$ cat src/rtl/signal_mux_pkg.sv
// Shared constants and grant-encoding helpers for the signal_mux_arb readout mux.
package signal_mux_pkg;

  localparam int MAX_NCH = 16;
  localparam int IDXW    = 4;

  // Lowest set bit wins; returns 0 when nothing is set.
  function automatic logic [IDXW-1:0] prio_enc(input logic [MAX_NCH-1:0] v);
    prio_enc = '0;
    for (int i = MAX_NCH - 1; i >= 0; i--) begin
      if (v[i]) prio_enc = IDXW'(i);
    end
  endfunction

  // First set bit at or after ptr, wrapping at nch-1 -> 0.
  function automatic logic [IDXW-1:0] rr_enc(input logic [MAX_NCH-1:0] v,
                                             input logic [IDXW-1:0]    ptr,
                                             input int                 nch);
    logic            found;
    logic [IDXW:0]   idx;
    rr_enc = '0;
    found  = 1'b0;
    for (int i = 0; i < MAX_NCH; i++) begin
      if (i < nch) begin
        idx = {1'b0, ptr} + (IDXW + 1)'(i);
        if (idx >= (IDXW + 1)'(nch)) idx = idx - (IDXW + 1)'(nch);
        if (!found && v[idx[IDXW-1:0]]) begin
          found  = 1'b1;
          rr_enc = idx[IDXW-1:0];
        end
      end
    end
  endfunction

endpackage

$ cat src/rtl/signal_mux_arb_sel.sv
// Combinational grant selector: fixed priority by default, round robin when
// SIGNAL_MUX_ARB_RR_EN is defined.
module signal_mux_arb_sel
  import signal_mux_pkg::*;
#(
  parameter int NCH = 4,
  parameter int CHW = $clog2(NCH)
) (
  input  logic [NCH-1:0] pend,
  input  logic [CHW-1:0] rr_ptr,
  output logic [CHW-1:0] grant,
  output logic           any,
  output logic [CHW-1:0] ptr_next
);

  logic [MAX_NCH-1:0] pend_ext;

  assign pend_ext = MAX_NCH'(pend);
  assign any      = |pend;

`ifdef SIGNAL_MUX_ARB_RR_EN
  always_comb begin
    grant    = CHW'(rr_enc(pend_ext, IDXW'(rr_ptr), NCH));
    ptr_next = (grant == CHW'(NCH - 1)) ? '0 : grant + 1'b1;
  end
`else
  logic unused_rr_ptr;

  // Without round robin the pointer is pinned at zero and never consulted.
  always_comb begin
    grant         = CHW'(prio_enc(pend_ext));
    ptr_next      = '0;
    unused_rr_ptr = ^rr_ptr;
  end
`endif

endmodule

$ cat src/rtl/signal_mux_arb.sv
// Registered request-tagged signal mux with per-channel capture slots.
// Arbitration mode selected by SIGNAL_MUX_ARB_RR_EN (see signal_mux_arb_sel).
module signal_mux_arb
  import signal_mux_pkg::*;
#(
  parameter int WIDTH = 16,
  parameter int NCH   = 4,
  parameter int CHW   = $clog2(NCH)
) (
  input  logic                 clk,
  input  logic                 reset_n,
  input  logic [NCH-1:0]       req,
  input  logic [NCH*WIDTH-1:0] data_in,
  input  logic [WIDTH-1:0]     default_data,
  input  logic                 out_ready,
  output logic [WIDTH-1:0]     out_data,
  output logic                 out_valid,
  output logic [CHW-1:0]       out_ch,
  output logic [NCH-1:0]       overrun,
  input  logic                 overrun_clr
);

  logic [NCH-1:0]   pend_reg;
  logic [NCH-1:0]   overrun_reg;
  logic [WIDTH-1:0] slot_reg [NCH];
  logic [WIDTH-1:0] out_data_reg;
  logic             out_valid_reg;
  logic [CHW-1:0]   out_ch_reg;
  logic [CHW-1:0]   rr_ptr_reg;

  logic [CHW-1:0]   grant;
  logic [CHW-1:0]   ptr_next;
  logic             any_pend;
  logic             load;
  logic [NCH-1:0]   grant_hit;

  signal_mux_arb_sel #(
    .NCH (NCH),
    .CHW (CHW)
  ) u_sel (
    .pend     (pend_reg),
    .rr_ptr   (rr_ptr_reg),
    .grant    (grant),
    .any      (any_pend),
    .ptr_next (ptr_next)
  );

  assign load = (!out_valid_reg || out_ready) && any_pend;

  for (genvar gi = 0; gi < NCH; gi++) begin : g_hit
    assign grant_hit[gi] = load && (grant == CHW'(gi));
  end

  // A req on the channel being granted refills the slot without counting as an overrun.
  always_ff @(posedge clk) begin
    if (!reset_n) begin
      pend_reg    <= '0;
      overrun_reg <= '0;
      for (int k = 0; k < NCH; k++) slot_reg[k] <= '0;
    end else begin
      for (int k = 0; k < NCH; k++) begin
        if (req[k]) begin
          slot_reg[k] <= data_in[k*WIDTH +: WIDTH];
          pend_reg[k] <= 1'b1;
        end else if (grant_hit[k]) begin
          pend_reg[k] <= 1'b0;
        end
        if (overrun_clr) overrun_reg[k] <= 1'b0;
        else if (req[k] && pend_reg[k] && !grant_hit[k]) overrun_reg[k] <= 1'b1;
      end
    end
  end

  always_ff @(posedge clk) begin
    if (!reset_n) begin
      out_data_reg  <= '0;
      out_valid_reg <= 1'b0;
      out_ch_reg    <= '0;
      rr_ptr_reg    <= '0;
    end else if (load) begin
      out_data_reg  <= slot_reg[grant];
      out_ch_reg    <= grant;
      out_valid_reg <= 1'b1;
      rr_ptr_reg    <= ptr_next;
    end else if (!out_valid_reg || out_ready) begin
      // Idle or just drained: track the default word. Stalled words hold.
      out_data_reg  <= default_data;
      out_ch_reg    <= '0;
      out_valid_reg <= 1'b0;
    end
  end

  assign out_data  = out_data_reg;
  assign out_valid = out_valid_reg;
  assign out_ch    = out_ch_reg;
  assign overrun   = overrun_reg;

endmodule

$ cat config.mk
export PLATFORM = asap7
export DESIGN_NAME = signal_mux_arb
export DESIGN_NICKNAME = d
export VERILOG_FILES = /design/src/rtl/signal_mux_pkg.sv /design/src/rtl/signal_mux_arb_sel.sv /design/src/rtl/signal_mux_arb.sv
export SDC_FILE = /design/constraint.sdc
export NUM_CORES = 1
export LEC_CHECK = 0
export ABC_AREA = 1
export BUFFER_PORTS_ARGS = -buffer_cell BUFx4_ASAP7_75t_R
export CAP_MARGIN = 10
export CORE_MARGIN = 1.5
export CORE_UTILIZATION = 40
export CORNER = WC
export CTS_CLUSTER_DIAMETER = 10
export DETAILED_ROUTE_END_ITERATION = 6
export SYNTH_ARGS = -nofsm -noshare
export SYNTH_HDL_FRONTEND = slang
export SYNTH_SLANG_ARGS = --single-unit
$ cat constraint.sdc
# times in ps, capacitances in fF
create_clock -name clk -period 590 [get_ports clk]
set_input_delay 177 -clock clk [delete_from_list [all_inputs] [get_ports clk]]
set_output_delay 177 -clock clk [all_outputs]
set_load 2 [all_outputs]
==> results of run 1 <==
-- area by class of cell --
| type | instances | share of cell area, % |
|---|---|---|
| multi-input cells | 249 | 39.6 |
| clock buffers | 15 | 2.36 |
| flip-flops and latches | 91 | 33.9 |
| inverters | 95 | 5.49 |
| repair buffers | 120 | 15.3 |
| well taps | 92 | 3.42 |
-- synth_stat cells --
library cell,n,area [um2]
DFFHQNx1_ASAP7_75t_R,91,26.5
AND3x1_ASAP7_75t_R,1,0.0875
BUFx2_ASAP7_75t_R,21,1.53
NAND2x2_ASAP7_75t_R,1,0.146
INVx8_ASAP7_75t_R,1,0.146
BUFx12f_ASAP7_75t_R,2,0.525
NAND2x1_ASAP7_75t_R,1,0.0875
BUFx3_ASAP7_75t_R,5,0.437
AND2x2_ASAP7_75t_R,11,0.962
AOI22x1_ASAP7_75t_R,16,2.33
BUFx6f_ASAP7_75t_R,2,0.292
BUFx4f_ASAP7_75t_R,2,0.233
AO22x1_ASAP7_75t_R,64,8.40
INVx2_ASAP7_75t_R,2,0.117
NOR2x2_ASAP7_75t_R,1,0.146
INVx1_ASAP7_75t_R,92,4.02
OAI21x1_ASAP7_75t_R,49,5.72
NOR2x1_ASAP7_75t_R,8,0.700
AOI21x1_ASAP7_75t_R,49,5.72
AND2x4_ASAP7_75t_R,2,0.292
OA21x2_ASAP7_75t_R,6,0.612
NAND3x1_ASAP7_75t_R,32,5.13
AO21x1_ASAP7_75t_R,8,0.700
-- worst paths after layout --
check | to | slack (ps) | cells after the start
max | out_valid | 162 | 2
max reg2reg | out_data[1] | 182 | 7
min reg2reg | slot_reg[0][12] | 98 | 2
min | slot_reg[0][12] | 98 | 2
-- through the flow --
stage               worst slack [ps]  cell area [um2]  total power [uW]  cells
global placement                 102             76.5               237    647
floorplan                        172             64.9               218    467
finish                           162             78.4               322    662
CTS                              158             78.4               324    662
detailed placement              98.3             76.5               237    647
global route                     147             78.4               332    662
-- kinds of logic (layout without fill, tap and decap cells) --
group / count (synthesis) / count (layout) / synth area share [%]
AO/OA/AOI/OAI: 192 / 192 / 36.2
buffers and inverters: 127 / 230 / 11.3
flip-flops: 91 / 91 / 40.9
AND/OR/NAND/NOR: 57 / 57 / 11.6
-- metal layers --
layer	up-vias	global-route usage (%)	share of wire [%]	routed length, um
M6	0	0	0	0
M7	-	0	0	0
M3	222	13.8	45	650
M4	66	2.34	7.9	115
M1	1779	-	-	-
M2	2400	16.1	41	595
M5	0	3.37	5.9	86
-- worst reg2reg max path: cells and delay by family (launching register included) --
family | cells | stage delay, ps
buf+inv | 2 | 136
compound gates | 4 | 109
flops | 1 | 101
simple gates | 1 | 38
-- where the power goes --
group	leakage (uW)	internal [uW]	switching (uW)
clock network	0.0323	44.5	46.0
logic	0.596	31.0	42.1
registers	0.251	154	2.99
total	0.879	230	91.0
==> impl_results.html, run 1 <==
<table>
<tr><th>Metric</th><th>Value</th></tr>
<tr><th colspan="2">Yosys</th></tr>
<tr><td>Mapped Avg Cell Area</td><td>0.139 um2</td></tr>
<tr><td>Summed instance area of the synthesized netlist</td><td>around 65 um2</td></tr>
<tr><td>Syn. warnings</td><td>1</td></tr>
<tr><td>Distinct cell type count after synthesis</td><td>23</td></tr>
<tr><td>Number of nets produced by synthesis</td><td>between 500 and 600</td></tr>
<tr><td>Number of synthesized register bits</td><td>between 90 and 100</td></tr>
<tr><td>Cell count after synthesis</td><td>roughly 470</td></tr>
<tr><td>Portion of the post-synthesis area used by sequential elements</td><td>40.9%</td></tr>
<tr><th colspan="2">GRT</th></tr>
<tr><td>Pin count of the biggest net entering global routing</td><td>22</td></tr>
<tr><td>Total congestion overflow after global routing</td><td>0</td></tr>
<tr><td>Global-route wire length before repair</td><td>about 2.2 mm</td></tr>
<tr><td>GRT Overall Usage</td><td>7.28%</td></tr>
<tr><td>Number of global-route vias before repair</td><td>4291</td></tr>
<tr><th colspan="2">Placed design</th></tr>
<tr><td>Final weighted congestion in routability-driven placement</td><td>approximately 0.55</td></tr>
<tr><td>Placed wire-length estimate</td><td>1.14 mm</td></tr>
<tr><td>Total of buffers placed on input and output ports</td><td>between 100 and 150</td></tr>
<tr><th colspan="2">STA</th></tr>
<tr><td>Final Setup Violations</td><td>0</td></tr>
<tr><td>RSZ-0062 raised after global routing</td><td>no</td></tr>
<tr><td>Fin crit share</td><td>between 70% and 80%</td></tr>
<tr><td>Setup TNS after final layout</td><td>0 ps</td></tr>
<tr><td>Final Hold Viols</td><td>0</td></tr>
<tr><td>Fmax</td><td>2340 MHz</td></tr>
<tr><td>Post-Route Hold Slack</td><td>around 98 ps</td></tr>
<tr><td>Min Tclk post-route</td><td>about 430 ps</td></tr>
<tr><td>Final setup skew</td><td>about 6.5 ps</td></tr>
<tr><td>Slew Limit Fails</td><td>0</td></tr>
<tr><td>Relative slew slack</td><td>just over 40%</td></tr>
<tr><td>Measured slew at the worst slew-check pin</td><td>between 150 and 200 ps</td></tr>
<tr><th colspan="2">Clocking</th></tr>
<tr><td>TritonCTS clock tree</td><td>built</td></tr>
<tr><td>Number of buffers created by CTS</td><td>9</td></tr>
<tr><td>Max Buffers Root-to-Sink</td><td>2</td></tr>
<tr><td>CTS sink count</td><td>91</td></tr>
<tr><td>Buffers inserted during post-CTS setup optimization</td><td>0</td></tr>
<tr><td>Clock input transition at the sequential cells of the worst setup and hold paths</td><td>about 40 ps</td></tr>
<tr><td># hold bufs at CTS</td><td>0</td></tr>
<tr><td>Root buffer cell</td><td>BUFx4_ASAP7_75t_R</td></tr>
<tr><td>H-tree levels</td><td>3</td></tr>
<tr><td>Skew-Pair Late Insertion Delay</td><td>95 ps</td></tr>
<tr><td>Gates resized, CTS repair</td><td>0</td></tr>
<tr><th colspan="2">Worst setup path</th></tr>
<tr><td>Number of buffer and inverter instances along the worst setup path</td><td>2</td></tr>
<tr><td>Required arrival time at the worst endpoint</td><td>between 400 and 500 ps</td></tr>
<tr><td>Critical Path Slowest Stage Cell</td><td>DFFHQNx1_ASAP7_75t_R</td></tr>
<tr><td>Critical path start-end classification</td><td>reg -&gt; out</td></tr>
<tr><td>Startpoint Class</td><td>flip-flop</td></tr>
<tr><td>Chain of cells forming the critical path</td><td>INVx1 -&gt; BUFx4</td></tr>
<tr><td>Start point of the critical path</td><td>out_valid</td></tr>
<tr><td>Kind of capture point of the worst setup path</td><td>output port</td></tr>
<tr><td>CP peak stage delay</td><td>between 90 and 100 ps</td></tr>
<tr><td>Critical-path maximum fanout</td><td>2</td></tr>
<tr><td>Dominant delay contributor by cell family on the critical path</td><td>flip-flops</td></tr>
<tr><td>Arrival time at the worst endpoint</td><td>between 200 and 300 ps</td></tr>
<tr><td>Worst flop-to-flop path startpoint</td><td>pend_reg[2]</td></tr>
<tr><th colspan="2">Worst hold path</th></tr>
<tr><td>Worst Min Path Start</td><td>slot_reg[0][12]</td></tr>
<tr><td>Worst min path class</td><td>reg -&gt; reg</td></tr>
<tr><th colspan="2">Die</th></tr>
<tr><td>Die X</td><td>~16 um</td></tr>
<tr><td>Die outline area</td><td>around 250 um2</td></tr>
<tr><td>Ports</td><td>111</td></tr>
<tr><td>Row count</td><td>between 40 and 50</td></tr>
<tr><td>Initial core utilization</td><td>between 40% and 50%</td></tr>
<tr><td>Vertical extent of the die</td><td>~16 um</td></tr>
<tr><td>Core Region</td><td>approximately 160 um2</td></tr>
<tr><th colspan="2">Drt</th></tr>
<tr><td>Detail-routed via count per cell</td><td>between 6 and 7</td></tr>
<tr><td>Post-DRT Antenna Nets</td><td>0</td></tr>
<tr><td>Number of DRC markers after the initial detailed-route iteration</td><td>around 50</td></tr>
<tr><td>Final Routed Wirelength</td><td>about 1.4 mm</td></tr>
<tr><td>Post-route DRC violation count</td><td>0</td></tr>
<tr><td>Wirelength per Cell</td><td>2.19 um</td></tr>
<tr><td>Total via count in the routed design</td><td>~4500</td></tr>
<tr><td>Pre-Repair DR Iteration Count</td><td>4</td></tr>
<tr><th colspan="2">Layout</th></tr>
<tr><td>Sequential cell area</td><td>26.6 um2</td></tr>
<tr><td>Most common cell after layout, fill and taps aside</td><td>BUFx4_ASAP7_75t_R</td></tr>
<tr><td>Area added between synthesis and finish</td><td>20.8%</td></tr>
<tr><td>Footprint of the multi-input gates</td><td>roughly 31 um2</td></tr>
<tr><td>Fraction of final layout cells with drive strength greater than 1</td><td>about 28%</td></tr>
<tr><td>Number of antenna diodes</td><td>0</td></tr>
<tr><td>Filler instances</td><td>approximately 830</td></tr>
<tr><td>Number of flip-flops under the largest register name</td><td>64</td></tr>
<tr><td># nets final</td><td>~650</td></tr>
<tr><td>Commonest cells after routing, fill and taps aside</td><td>BUFx4_ASAP7_75t_R (119), INVx1_ASAP7_75t_R (92), DFFHQNx1_ASAP7_75t_R (90)</td></tr>
<tr><td>Finished Core Util</td><td>roughly half</td></tr>
<tr><th colspan="2">Power</th></tr>
<tr><td>Worst vdd rail ir drop</td><td>roughly 1.1 mV</td></tr>
<tr><td>Power per cell area</td><td>4100 mW/mm2</td></tr>
<tr><td>Static power due to leakage</td><td>0.879 uW</td></tr>
<tr><th colspan="2">Outcome</th></tr>
<tr><td>Status</td><td>finished clean</td></tr>
<tr><th colspan="2">Job</th></tr>
<tr><td>Number of max-cap violations</td><td>0</td></tr>
</table>
Note: power is estimated with default switching activity, not from simulation.
==> run 2, diff against run 1 <==
==> constraint.sdc (replaced) <==
# times in ps, capacitances in fF
create_clock -name clk -period 410 [get_ports clk]
set_input_delay 123 -clock clk [delete_from_list [all_inputs] [get_ports clk]]
set_output_delay 123 -clock clk [all_outputs]
set_load 2 [all_outputs]
==> run 2 against run 1 <==
  * Sequential share of layout area decreased by 0.23 points
  * Critical endpoint is now out_data[10]
  * Total power increased by 44%
  * Non-clock buffer count increased by 4
  * Cell count increased by 0.60%
  * Flip-flop and latch count unchanged
  * Routed wire length increased by 0.83%
  * Largest power group unchanged
  * Sequential power increased by 44%
  * First-iteration DRC count increased by 53%
  * Clock skew decreased by 0.31 ps
  * Cell area increased by 0.69%
  * Worst setup slack got worse by 130 ps
  * Global-route usage increased by 0.097 points
  * Largest cell class unchanged
==> impl_results.html, run 2 (synthesized netlist as in run 1, its figures left out) <==
<table>
<tr><th>Metric</th><th>Value</th></tr>
<tr><th colspan="2">Drt</th></tr>
<tr><td>M3 wire length</td><td>659 um (+1.4%)</td></tr>
<tr><td>DRT M2 WL</td><td>592 um (-0.50%)</td></tr>
<tr><td>Post-route DRC violation count</td><td>0 (unchanged)</td></tr>
<tr><td>Post-DRT Antenna Nets</td><td>0 (unchanged)</td></tr>
<tr><td>Number of DRC markers after the initial detailed-route iteration</td><td>75 (+53%)</td></tr>
<tr><td>Total via count in the routed design</td><td>4376 (-2.0%)</td></tr>
<tr><td>Wirelength per Cell</td><td>2.19 um (+0.22%)</td></tr>
<tr><td>Final Routed Wirelength</td><td>1.46 mm (+0.83%)</td></tr>
<tr><td>Pre-Repair DR Iteration Count</td><td>2 (-2)</td></tr>
<tr><td>Detail-routed via count per cell</td><td>6.57 (-2.6%)</td></tr>
<tr><td>Routed length on M4</td><td>109 um (-5.2%)</td></tr>
<tr><th colspan="2">Placed design</th></tr>
<tr><td>Final weighted congestion in routability-driven placement</td><td>0.560 (+1.8%)</td></tr>
<tr><td>Cell Count Post-Placement</td><td>651 (+0.62%)</td></tr>
<tr><td>Placed wire-length estimate</td><td>1.16 mm (+1.9%)</td></tr>
<tr><td>Total of buffers placed on input and output ports</td><td>110 (unchanged)</td></tr>
<tr><th colspan="2">GRT</th></tr>
<tr><td>Total congestion overflow after global routing</td><td>0 (unchanged)</td></tr>
<tr><td>Number of global-route vias before repair</td><td>4242 (-1.1%)</td></tr>
<tr><td>Pin count of the biggest net entering global routing</td><td>22 (unchanged)</td></tr>
<tr><td>GRT Overall Usage</td><td>7.38% (+0.097 points)</td></tr>
<tr><td>Global-route wire length before repair</td><td>2.27 mm (+0.76%)</td></tr>
<tr><th colspan="2">Worst setup path</th></tr>
<tr><td>Dominant delay contributor by cell family on the critical path</td><td>simple AND/OR/NAND/NOR gates</td></tr>
<tr><td>Startpoint Class</td><td>flip-flop</td></tr>
<tr><td>Number of cells traversed by the worst register-to-register path</td><td>6 (-1)</td></tr>
<tr><td>Critical-path maximum fanout</td><td>18 (+16)</td></tr>
<tr><td>Critical path depth in cells</td><td>6 (+4)</td></tr>
<tr><td>Required arrival time at the worst endpoint</td><td>482 ps (+69 ps)</td></tr>
<tr><td>Start point of the critical path</td><td>pend_reg[3]</td></tr>
<tr><td>Worst flop-to-flop path startpoint</td><td>pend_reg[3]</td></tr>
<tr><td>CP peak stage delay</td><td>101 ps (+6 ps)</td></tr>
<tr><td>Critical Path Slowest Stage Cell</td><td>DFFHQNx1_ASAP7_75t_R</td></tr>
<tr><td>Arrival time at the worst endpoint</td><td>446 ps (+195 ps)</td></tr>
<tr><td>Number of buffer and inverter instances along the worst setup path</td><td>1 (-1)</td></tr>
<tr><td>Worst reg2reg setup slack</td><td>36 ps (-146 ps)</td></tr>
<tr><td>Kind of capture point of the worst setup path</td><td>flip-flop</td></tr>
<tr><td>Critical path start-end classification</td><td>reg -&gt; reg</td></tr>
<tr><td>Most used cell along the critical path</td><td>AOI21x1_ASAP7_75t_R</td></tr>
<tr><td>Chain of cells forming the critical path</td><td>NAND2x1 -&gt; AND2x4 -&gt; INVx8 -&gt; AOI21x1 -&gt; OAI21x1 -&gt; AOI21x1</td></tr>
<tr><th colspan="2">STA</th></tr>
<tr><td>Fin crit share</td><td>about nine tenths</td></tr>
<tr><td>Relative slew slack</td><td>47.8% (+6.5 points)</td></tr>
<tr><td>Final Setup Violations</td><td>0 (unchanged)</td></tr>
<tr><td>RSZ-0062 raised after global routing</td><td>no</td></tr>
<tr><td>Final setup skew</td><td>6.24 ps (-0.309 ps)</td></tr>
<tr><td>Setup TNS after final layout</td><td>0 ps (unchanged)</td></tr>
<tr><td>Fmax</td><td>between 2000 and 3000 MHz</td></tr>
<tr><td>Slew Limit Fails</td><td>0 (unchanged)</td></tr>
<tr><td>Final Hold Viols</td><td>0 (unchanged)</td></tr>
<tr><td>Measured slew at the worst slew-check pin</td><td>167 ps (-20.8 ps)</td></tr>
<tr><td>Min Tclk post-route</td><td>between 300 and 400 ps</td></tr>
<tr><th colspan="2">Job</th></tr>
<tr><td>Number of max-cap violations</td><td>0 (unchanged)</td></tr>
<tr><th colspan="2">Layout</th></tr>
<tr><td>Fraction of final layout cells with drive strength greater than 1</td><td>28.6% (+0.50 points)</td></tr>
<tr><td>Number of flip-flops under the largest register name</td><td>64 (unchanged)</td></tr>
<tr><td># nets final</td><td>658 (+0.61%)</td></tr>
<tr><td>Final cell count without fillers</td><td>666 (+0.60%)</td></tr>
<tr><td>Filler instances</td><td>866 (+4.1%)</td></tr>
<tr><td>Most common cell after layout, fill and taps aside</td><td>BUFx4_ASAP7_75t_R</td></tr>
<tr><td>Area added between synthesis and finish</td><td>21.7%</td></tr>
<tr><td>Number of antenna diodes</td><td>0 (unchanged)</td></tr>
<tr><td>Commonest cells after routing, fill and taps aside</td><td>BUFx4_ASAP7_75t_R (119), INVx1_ASAP7_75t_R (92), DFFHQNx1_ASAP7_75t_R (90)</td></tr>
<tr><th colspan="2">Die</th></tr>
<tr><td>Initial core utilization</td><td>41.2% (unchanged)</td></tr>
<tr><td>Vertical extent of the die</td><td>15.7 um (unchanged)</td></tr>
<tr><td>Row count</td><td>46 (unchanged)</td></tr>
<tr><td>Die X</td><td>15.7 um (unchanged)</td></tr>
<tr><td>Core Region</td><td>158 um2 (unchanged)</td></tr>
<tr><td>Die outline area</td><td>248 um2 (unchanged)</td></tr>
<tr><td>Ports</td><td>111 (unchanged)</td></tr>
<tr><th colspan="2">Clocking</th></tr>
<tr><td>CTS sink count</td><td>91 (unchanged)</td></tr>
<tr><td>Skew-Pair Late Insertion Delay</td><td>96 ps (about the same)</td></tr>
<tr><td>Clock input transition at the sequential cells of the worst setup and hold paths</td><td>41 ps (about the same)</td></tr>
<tr><td># hold bufs at CTS</td><td>0 (unchanged)</td></tr>
<tr><td>TritonCTS clock tree</td><td>built</td></tr>
<tr><td>Buffers inserted during post-CTS setup optimization</td><td>0 (unchanged)</td></tr>
<tr><td>Max Buffers Root-to-Sink</td><td>2 (unchanged)</td></tr>
<tr><td>Number of buffers created by CTS</td><td>9 (unchanged)</td></tr>
<tr><td>H-tree levels</td><td>3 (unchanged)</td></tr>
<tr><td>Gates resized, CTS repair</td><td>0 (unchanged)</td></tr>
<tr><td>Root buffer cell</td><td>BUFx4_ASAP7_75t_R</td></tr>
<tr><th colspan="2">Worst hold path</th></tr>
<tr><td>Cells on Worst Hold Path</td><td>2 (unchanged)</td></tr>
<tr><td>Worst Min Path Start</td><td>data_in[1]</td></tr>
<tr><td>Worst min path class</td><td>in -&gt; reg</td></tr>
<tr><th colspan="2">Power</th></tr>
<tr><td>Static power due to leakage</td><td>0.893 uW (+1.6%)</td></tr>
<tr><td>Power per cell area</td><td>5860 mW/mm2 (+43%)</td></tr>
<tr><td>Worst vdd rail ir drop</td><td>1.65 mV (+51%)</td></tr>
<tr><th colspan="2">Outcome</th></tr>
<tr><td>Status</td><td>finished clean</td></tr>
</table>
run 2: cell types whose count changed in the layout (fill, tap and decap cells not counted):
| cell | change |
|---|---|
| BUFx5_ASAP7_75t_R | +2 |
| BUFx3_ASAP7_75t_R | +5 |
| BUFx24_ASAP7_75t_R | -1 |
| BUFx6f_ASAP7_75t_R | +2 |
| BUFx2_ASAP7_75t_R | -5 |
| BUFx10_ASAP7_75t_R | +3 |
| BUFx4f_ASAP7_75t_R | -2 |
run 2: worst register-to-register path: cells and delay by family (launching register included):
kind | cells | stage delay (ps)
compound gates | 3 | 79
buf+inv | 1 | 42
flops | 1 | 101
simple gates | 2 | 130
run 2: final timing paths:
kind / to
worst max-delay path: out_data[10]
worst min-delay path: slot_reg[0][1]
worst max register to register: out_data[10]
worst min register to register: slot_reg[2][6]
run 2: per-layer routing:
layer / GRT usage [%] / up-vias / part of all wire [%]
M1: - / 1787 / -
M2: 16.4 / 2322 / 41
M3: 13.8 / 195 / 45
M4: 2.15 / 72 / 7.5
M5: 3.92 / 0 / 6.8
M6: 0 / 0 / 0
M7: 0 / - / 0
run 2: final cells by class:
| class | instances | area, um2 | share of cell area, % |
|---|---|---|---|
| clock buffers | 15 | 1.79 | 2.27 |
| inverters | 95 | 4.30 | 5.45 |
| multi-input cells | 249 | 31.0 | 39.3 |
| flip-flops and latches | 91 | 26.6 | 33.7 |
| well taps | 92 | 2.68 | 3.40 |
| repair buffers | 124 | 12.6 | 15.9 |
run 2: stage by stage:
step	total power, uW	area (um2)	hold WS [ps]	setup slack (ps)	utilization (%)
5_1_grt	477	78.9	58.3	13.8	50.1
2_1_floorplan	313	64.9	95.7	46.1	-
3_3_place_gp	343	77.1	98.1	18.6	48.9
3_5_place_dp	344	77.1	98.1	9.31	48.9
4_1_cts	466	78.9	64.0	31.7	50.1
6_report	463	78.9	66.7	35.9	50.1
run 2: power by group:
part / total (uW) / leakage [uW] / internal [uW] / switching, uW
logic: 108 / 0.611 / 46.2 / 60.8
registers: 227 / 0.251 / 222 / 4.27
clock network: 128 / 0.0314 / 62.0 / 66.2
==> run 3, diff against run 2 <==
--- a/config.mk
+++ b/config.mk
@@ -13,6 +13,7 @@
 export CORNER = WC
 export CTS_CLUSTER_DIAMETER = 10
 export DETAILED_ROUTE_END_ITERATION = 6
+export MAX_ROUTING_LAYER = M5
 export SYNTH_ARGS = -nofsm -noshare
 export SYNTH_HDL_FRONTEND = slang
 export SYNTH_SLANG_ARGS = --single-unit
==> run 3 against run 2 <==
  * Cell count grew 0.45%
  * Worst setup slack lost 3.7 ps
  * Via count grew 1.2%
  * Total power shrank 2.1%
  * Non-clock buffer count grew 2
  * Die area is the same
  * Clock power shrank 8%
  * Sequential power is essentially flat
  * Critical path type unchanged
==> impl_results.html, run 3 (synthesized netlist as in run 1, its figures left out) <==
<table>
<tr><th>Metric</th><th>Value</th></tr>
<tr><th colspan="2">Power</th></tr>
<tr><td>Static power due to leakage</td><td>0.894 uW (about the same)</td></tr>
<tr><td>Power per cell area</td><td>5740 mW/mm2 (-2.1%)</td></tr>
<tr><td>Switching power summed over all nets</td><td>134 uW (+2.4%)</td></tr>
<tr><td>Net switching fraction of the power</td><td>29.7% (+1.3 points)</td></tr>
<tr><td>Clock power frac</td><td>26.0% (-1.7 points)</td></tr>
<tr><td>Register share of total power</td><td>50.0% (+1.0 points)</td></tr>
<tr><td>Internal Dissipation</td><td>318 uW (-3.8%)</td></tr>
<tr><td>Relative contribution of combinational cells to total power</td><td>24.0% (+0.7 points)</td></tr>
<tr><td>Overall power after layout</td><td>453 uW (-2.1%)</td></tr>
<tr><td>Worst vdd rail ir drop</td><td>1.65 mV (-0.27%)</td></tr>
<tr><th colspan="2">Die</th></tr>
<tr><td>Core Region</td><td>158 um2 (unchanged)</td></tr>
<tr><td>Die outline area</td><td>248 um2 (unchanged)</td></tr>
<tr><td>Die X</td><td>15.7 um (unchanged)</td></tr>
<tr><td>Initial core utilization</td><td>41.2% (unchanged)</td></tr>
<tr><td>Row count</td><td>46 (unchanged)</td></tr>
<tr><td>Ports</td><td>111 (unchanged)</td></tr>
<tr><td>Vertical extent of the die</td><td>15.7 um (unchanged)</td></tr>
<tr><th colspan="2">Worst setup path</th></tr>
<tr><td>Worst reg2reg setup slack</td><td>32 ps (-4 ps)</td></tr>
<tr><td>Critical path start-end classification</td><td>reg -&gt; reg</td></tr>
<tr><td>Critical-path maximum fanout</td><td>18 (unchanged)</td></tr>
<tr><td>Number of cells traversed by the worst register-to-register path</td><td>6 (unchanged)</td></tr>
<tr><td>Reg-to-reg critical path endpoint</td><td>out_data[3]</td></tr>
<tr><td>Startpoint Class</td><td>flip-flop</td></tr>
<tr><td>Worst flop-to-flop path startpoint</td><td>pend_reg[3]</td></tr>
<tr><td>Kind of capture point of the worst setup path</td><td>flip-flop</td></tr>
<tr><td>Required arrival time at the worst endpoint</td><td>481 ps (about the same)</td></tr>
<tr><td>Arrival time at the worst endpoint</td><td>449 ps (+3 ps)</td></tr>
<tr><th colspan="2">Worst hold path</th></tr>
<tr><td>Capture endpoint of the worst hold path</td><td>slot_reg[0][1]</td></tr>
<tr><td>Cells on Worst Hold Path</td><td>2 (unchanged)</td></tr>
<tr><td>Worst min path class</td><td>in -&gt; reg</td></tr>
<tr><td>Worst Min Path Start</td><td>data_in[1]</td></tr>
<tr><th colspan="2">STA</th></tr>
<tr><td>RSZ-0062 raised after global routing</td><td>no</td></tr>
<tr><td>Post-Route Hold Slack</td><td>65.6 ps (-1.10 ps)</td></tr>
<tr><td>Relative slew slack</td><td>47.3% (-0.49 points)</td></tr>
<tr><td>Measured slew at the worst slew-check pin</td><td>169 ps (+1.58 ps)</td></tr>
<tr><td>Fmax</td><td>2650 MHz (-0.98%)</td></tr>
<tr><td>Final Setup Violations</td><td>0 (unchanged)</td></tr>
<tr><td>Final Hold Viols</td><td>0 (unchanged)</td></tr>
<tr><td>Min Tclk post-route</td><td>378 ps (+3.71 ps)</td></tr>
<tr><td>Fin crit share</td><td>92.2% (+0.91 points)</td></tr>
<tr><td>Final setup skew</td><td>7.39 ps (+1.15 ps)</td></tr>
<tr><td>Setup TNS after final layout</td><td>0 ps (unchanged)</td></tr>
<tr><td>Slew Limit Fails</td><td>0 (unchanged)</td></tr>
<tr><th colspan="2">Drt</th></tr>
<tr><td>Total via count in the routed design</td><td>4428 (+1.2%)</td></tr>
<tr><td>Final Routed Wirelength</td><td>1.48 mm (+1.0%)</td></tr>
<tr><td>Wirelength per Cell</td><td>2.20 um (+0.57%)</td></tr>
<tr><td>Routed length on M4</td><td>106 um (-2.8%)</td></tr>
<tr><td>Detail-routed via count per cell</td><td>6.62 (+0.73%)</td></tr>
<tr><td>DRT M2 WL</td><td>615 um (+3.9%)</td></tr>
<tr><td>Post-DRT Antenna Nets</td><td>0 (unchanged)</td></tr>
<tr><td>Post-route DRC violation count</td><td>0 (unchanged)</td></tr>
<tr><td>Pre-Repair DR Iteration Count</td><td>3 (+1)</td></tr>
<tr><td>Number of DRC markers after the initial detailed-route iteration</td><td>64 (-15%)</td></tr>
<tr><td>Highest layer used for signal routing</td><td>M5</td></tr>
<tr><td>M3 wire length</td><td>656 um (-0.46%)</td></tr>
<tr><th colspan="2">Clocking</th></tr>
<tr><td>CTS sink count</td><td>91 (unchanged)</td></tr>
<tr><td>Gates resized, CTS repair</td><td>0 (unchanged)</td></tr>
<tr><td>H-tree levels</td><td>3 (unchanged)</td></tr>
<tr><td># hold bufs at CTS</td><td>0 (unchanged)</td></tr>
<tr><td>Root buffer cell</td><td>BUFx4_ASAP7_75t_R</td></tr>
<tr><td>Buffers inserted during post-CTS setup optimization</td><td>0 (unchanged)</td></tr>
<tr><td>Number of buffers created by CTS</td><td>9 (unchanged)</td></tr>
<tr><td>Max Buffers Root-to-Sink</td><td>2 (unchanged)</td></tr>
<tr><td>Clock input transition at the sequential cells of the worst setup and hold paths</td><td>43 ps (+2 ps)</td></tr>
<tr><td>Skew-Pair Late Insertion Delay</td><td>97 ps (about the same)</td></tr>
<tr><td>TritonCTS clock tree</td><td>built</td></tr>
<tr><th colspan="2">GRT</th></tr>
<tr><td>Number of global-route vias before repair</td><td>4205 (-0.87%)</td></tr>
<tr><td>Pin count of the biggest net entering global routing</td><td>22 (unchanged)</td></tr>
<tr><td>Total congestion overflow after global routing</td><td>0 (unchanged)</td></tr>
<tr><td>Global-route wire length before repair</td><td>2.26 mm (-0.13%)</td></tr>
<tr><td>GRT Overall Usage</td><td>9.53% (+2.2 points)</td></tr>
<tr><th colspan="2">Layout</th></tr>
<tr><td>Area added between synthesis and finish</td><td>21.7% (about the same)</td></tr>
<tr><td>Fraction of final layout cells with drive strength greater than 1</td><td>28.9% (+0.37 points)</td></tr>
<tr><td>Filler instances</td><td>839 (-3.1%)</td></tr>
<tr><td># nets final</td><td>660 (+0.30%)</td></tr>
<tr><td>Commonest cells after routing, fill and taps aside</td><td>BUFx4_ASAP7_75t_R (119), INVx1_ASAP7_75t_R (92), DFFHQNx1_ASAP7_75t_R (90)</td></tr>
<tr><td>Most common cell after layout, fill and taps aside</td><td>BUFx4_ASAP7_75t_R</td></tr>
<tr><td>Number of antenna diodes</td><td>0 (unchanged)</td></tr>
<tr><td>Number of flip-flops under the largest register name</td><td>64 (unchanged)</td></tr>
<tr><th colspan="2">Job</th></tr>
<tr><td>Number of max-cap violations</td><td>0 (unchanged)</td></tr>
<tr><th colspan="2">Placed design</th></tr>
<tr><td>Final weighted congestion in routability-driven placement</td><td>0.616 (+10%)</td></tr>
<tr><td>Placed wire-length estimate</td><td>1.15 mm (-0.58%)</td></tr>
<tr><td>Total of buffers placed on input and output ports</td><td>110 (unchanged)</td></tr>
<tr><th colspan="2">Outcome</th></tr>
<tr><td>Status</td><td>finished clean</td></tr>
</table>
==> run 3: how the worst max path moves through the flow <==
stage / from / end / slack [ps] / cells after the start
2_1_floorplan: out_ready / out_data[0] / 46 / 7
3_3_place_gp: out_ready / overrun[1] / 32 / 6
3_5_place_dp: out_ready / overrun[1] / 28 / 6
4_1_cts: pend_reg[3] / out_data[1] / 31 / 6
5_1_grt: pend_reg[3] / out_data[2] / 11 / 6
6_report: pend_reg[3] / out_data[3] / 32 / 6
==> run 3: per-layer routing <==
metal,vias to the layer above,track usage (%)
M7,-,-
M6,0,-
M5,0,3.70
M4,67,1.84
M3,208,13.6
M2,2361,16.8
M1,1792,-
==> run 3: power by group through the flow <==
stage          Combinational [uW]  Sequential [uW]  Clock (uW)
3_5_place_dp                  109              235           0
6_report                      109              226         118
3_3_place_gp                  108              235           0
2_1_floorplan                78.7              234           0
5_1_grt                       114              227         126
4_1_cts                       110              226         121
==> run 3: layout make-up <==
cell class	count	area, um2	share of cell area, %
timing repair buffer	126	12.7	16.1
multi-input combinational	249	31.0	39.3
sequential	91	26.6	33.6
clock inverter	3	0.248	0.314
tap	92	2.68	3.40
clock buffer	13	1.39	1.75
inverter	95	4.30	5.45
==> run 3: per-stage QoR <==
stage          util [%]  cells  worst slack, ps  area, um2
3_5_place_dp       49.1    653             28.3       77.3
6_report           50.1    669             32.1       79.0
4_1_cts            50.1    669             31.2       79.0
5_1_grt            50.1    669             11.4       79.0
3_3_place_gp       49.1    653             31.6       77.3
2_1_floorplan         -    467             46.1       64.9
==> run 3: worst max-delay path: stages, from the launching register on <==
cell	delay, ps
DFFHQNx1_ASAP7_75t_R	101
NAND2x1_ASAP7_75t_R	51
AND2x4_ASAP7_75t_R	76
INVx8_ASAP7_75t_R	41
AOI21x1_ASAP7_75t_R	36
OAI21x1_ASAP7_75t_R	20
AOI21x1_ASAP7_75t_R	20
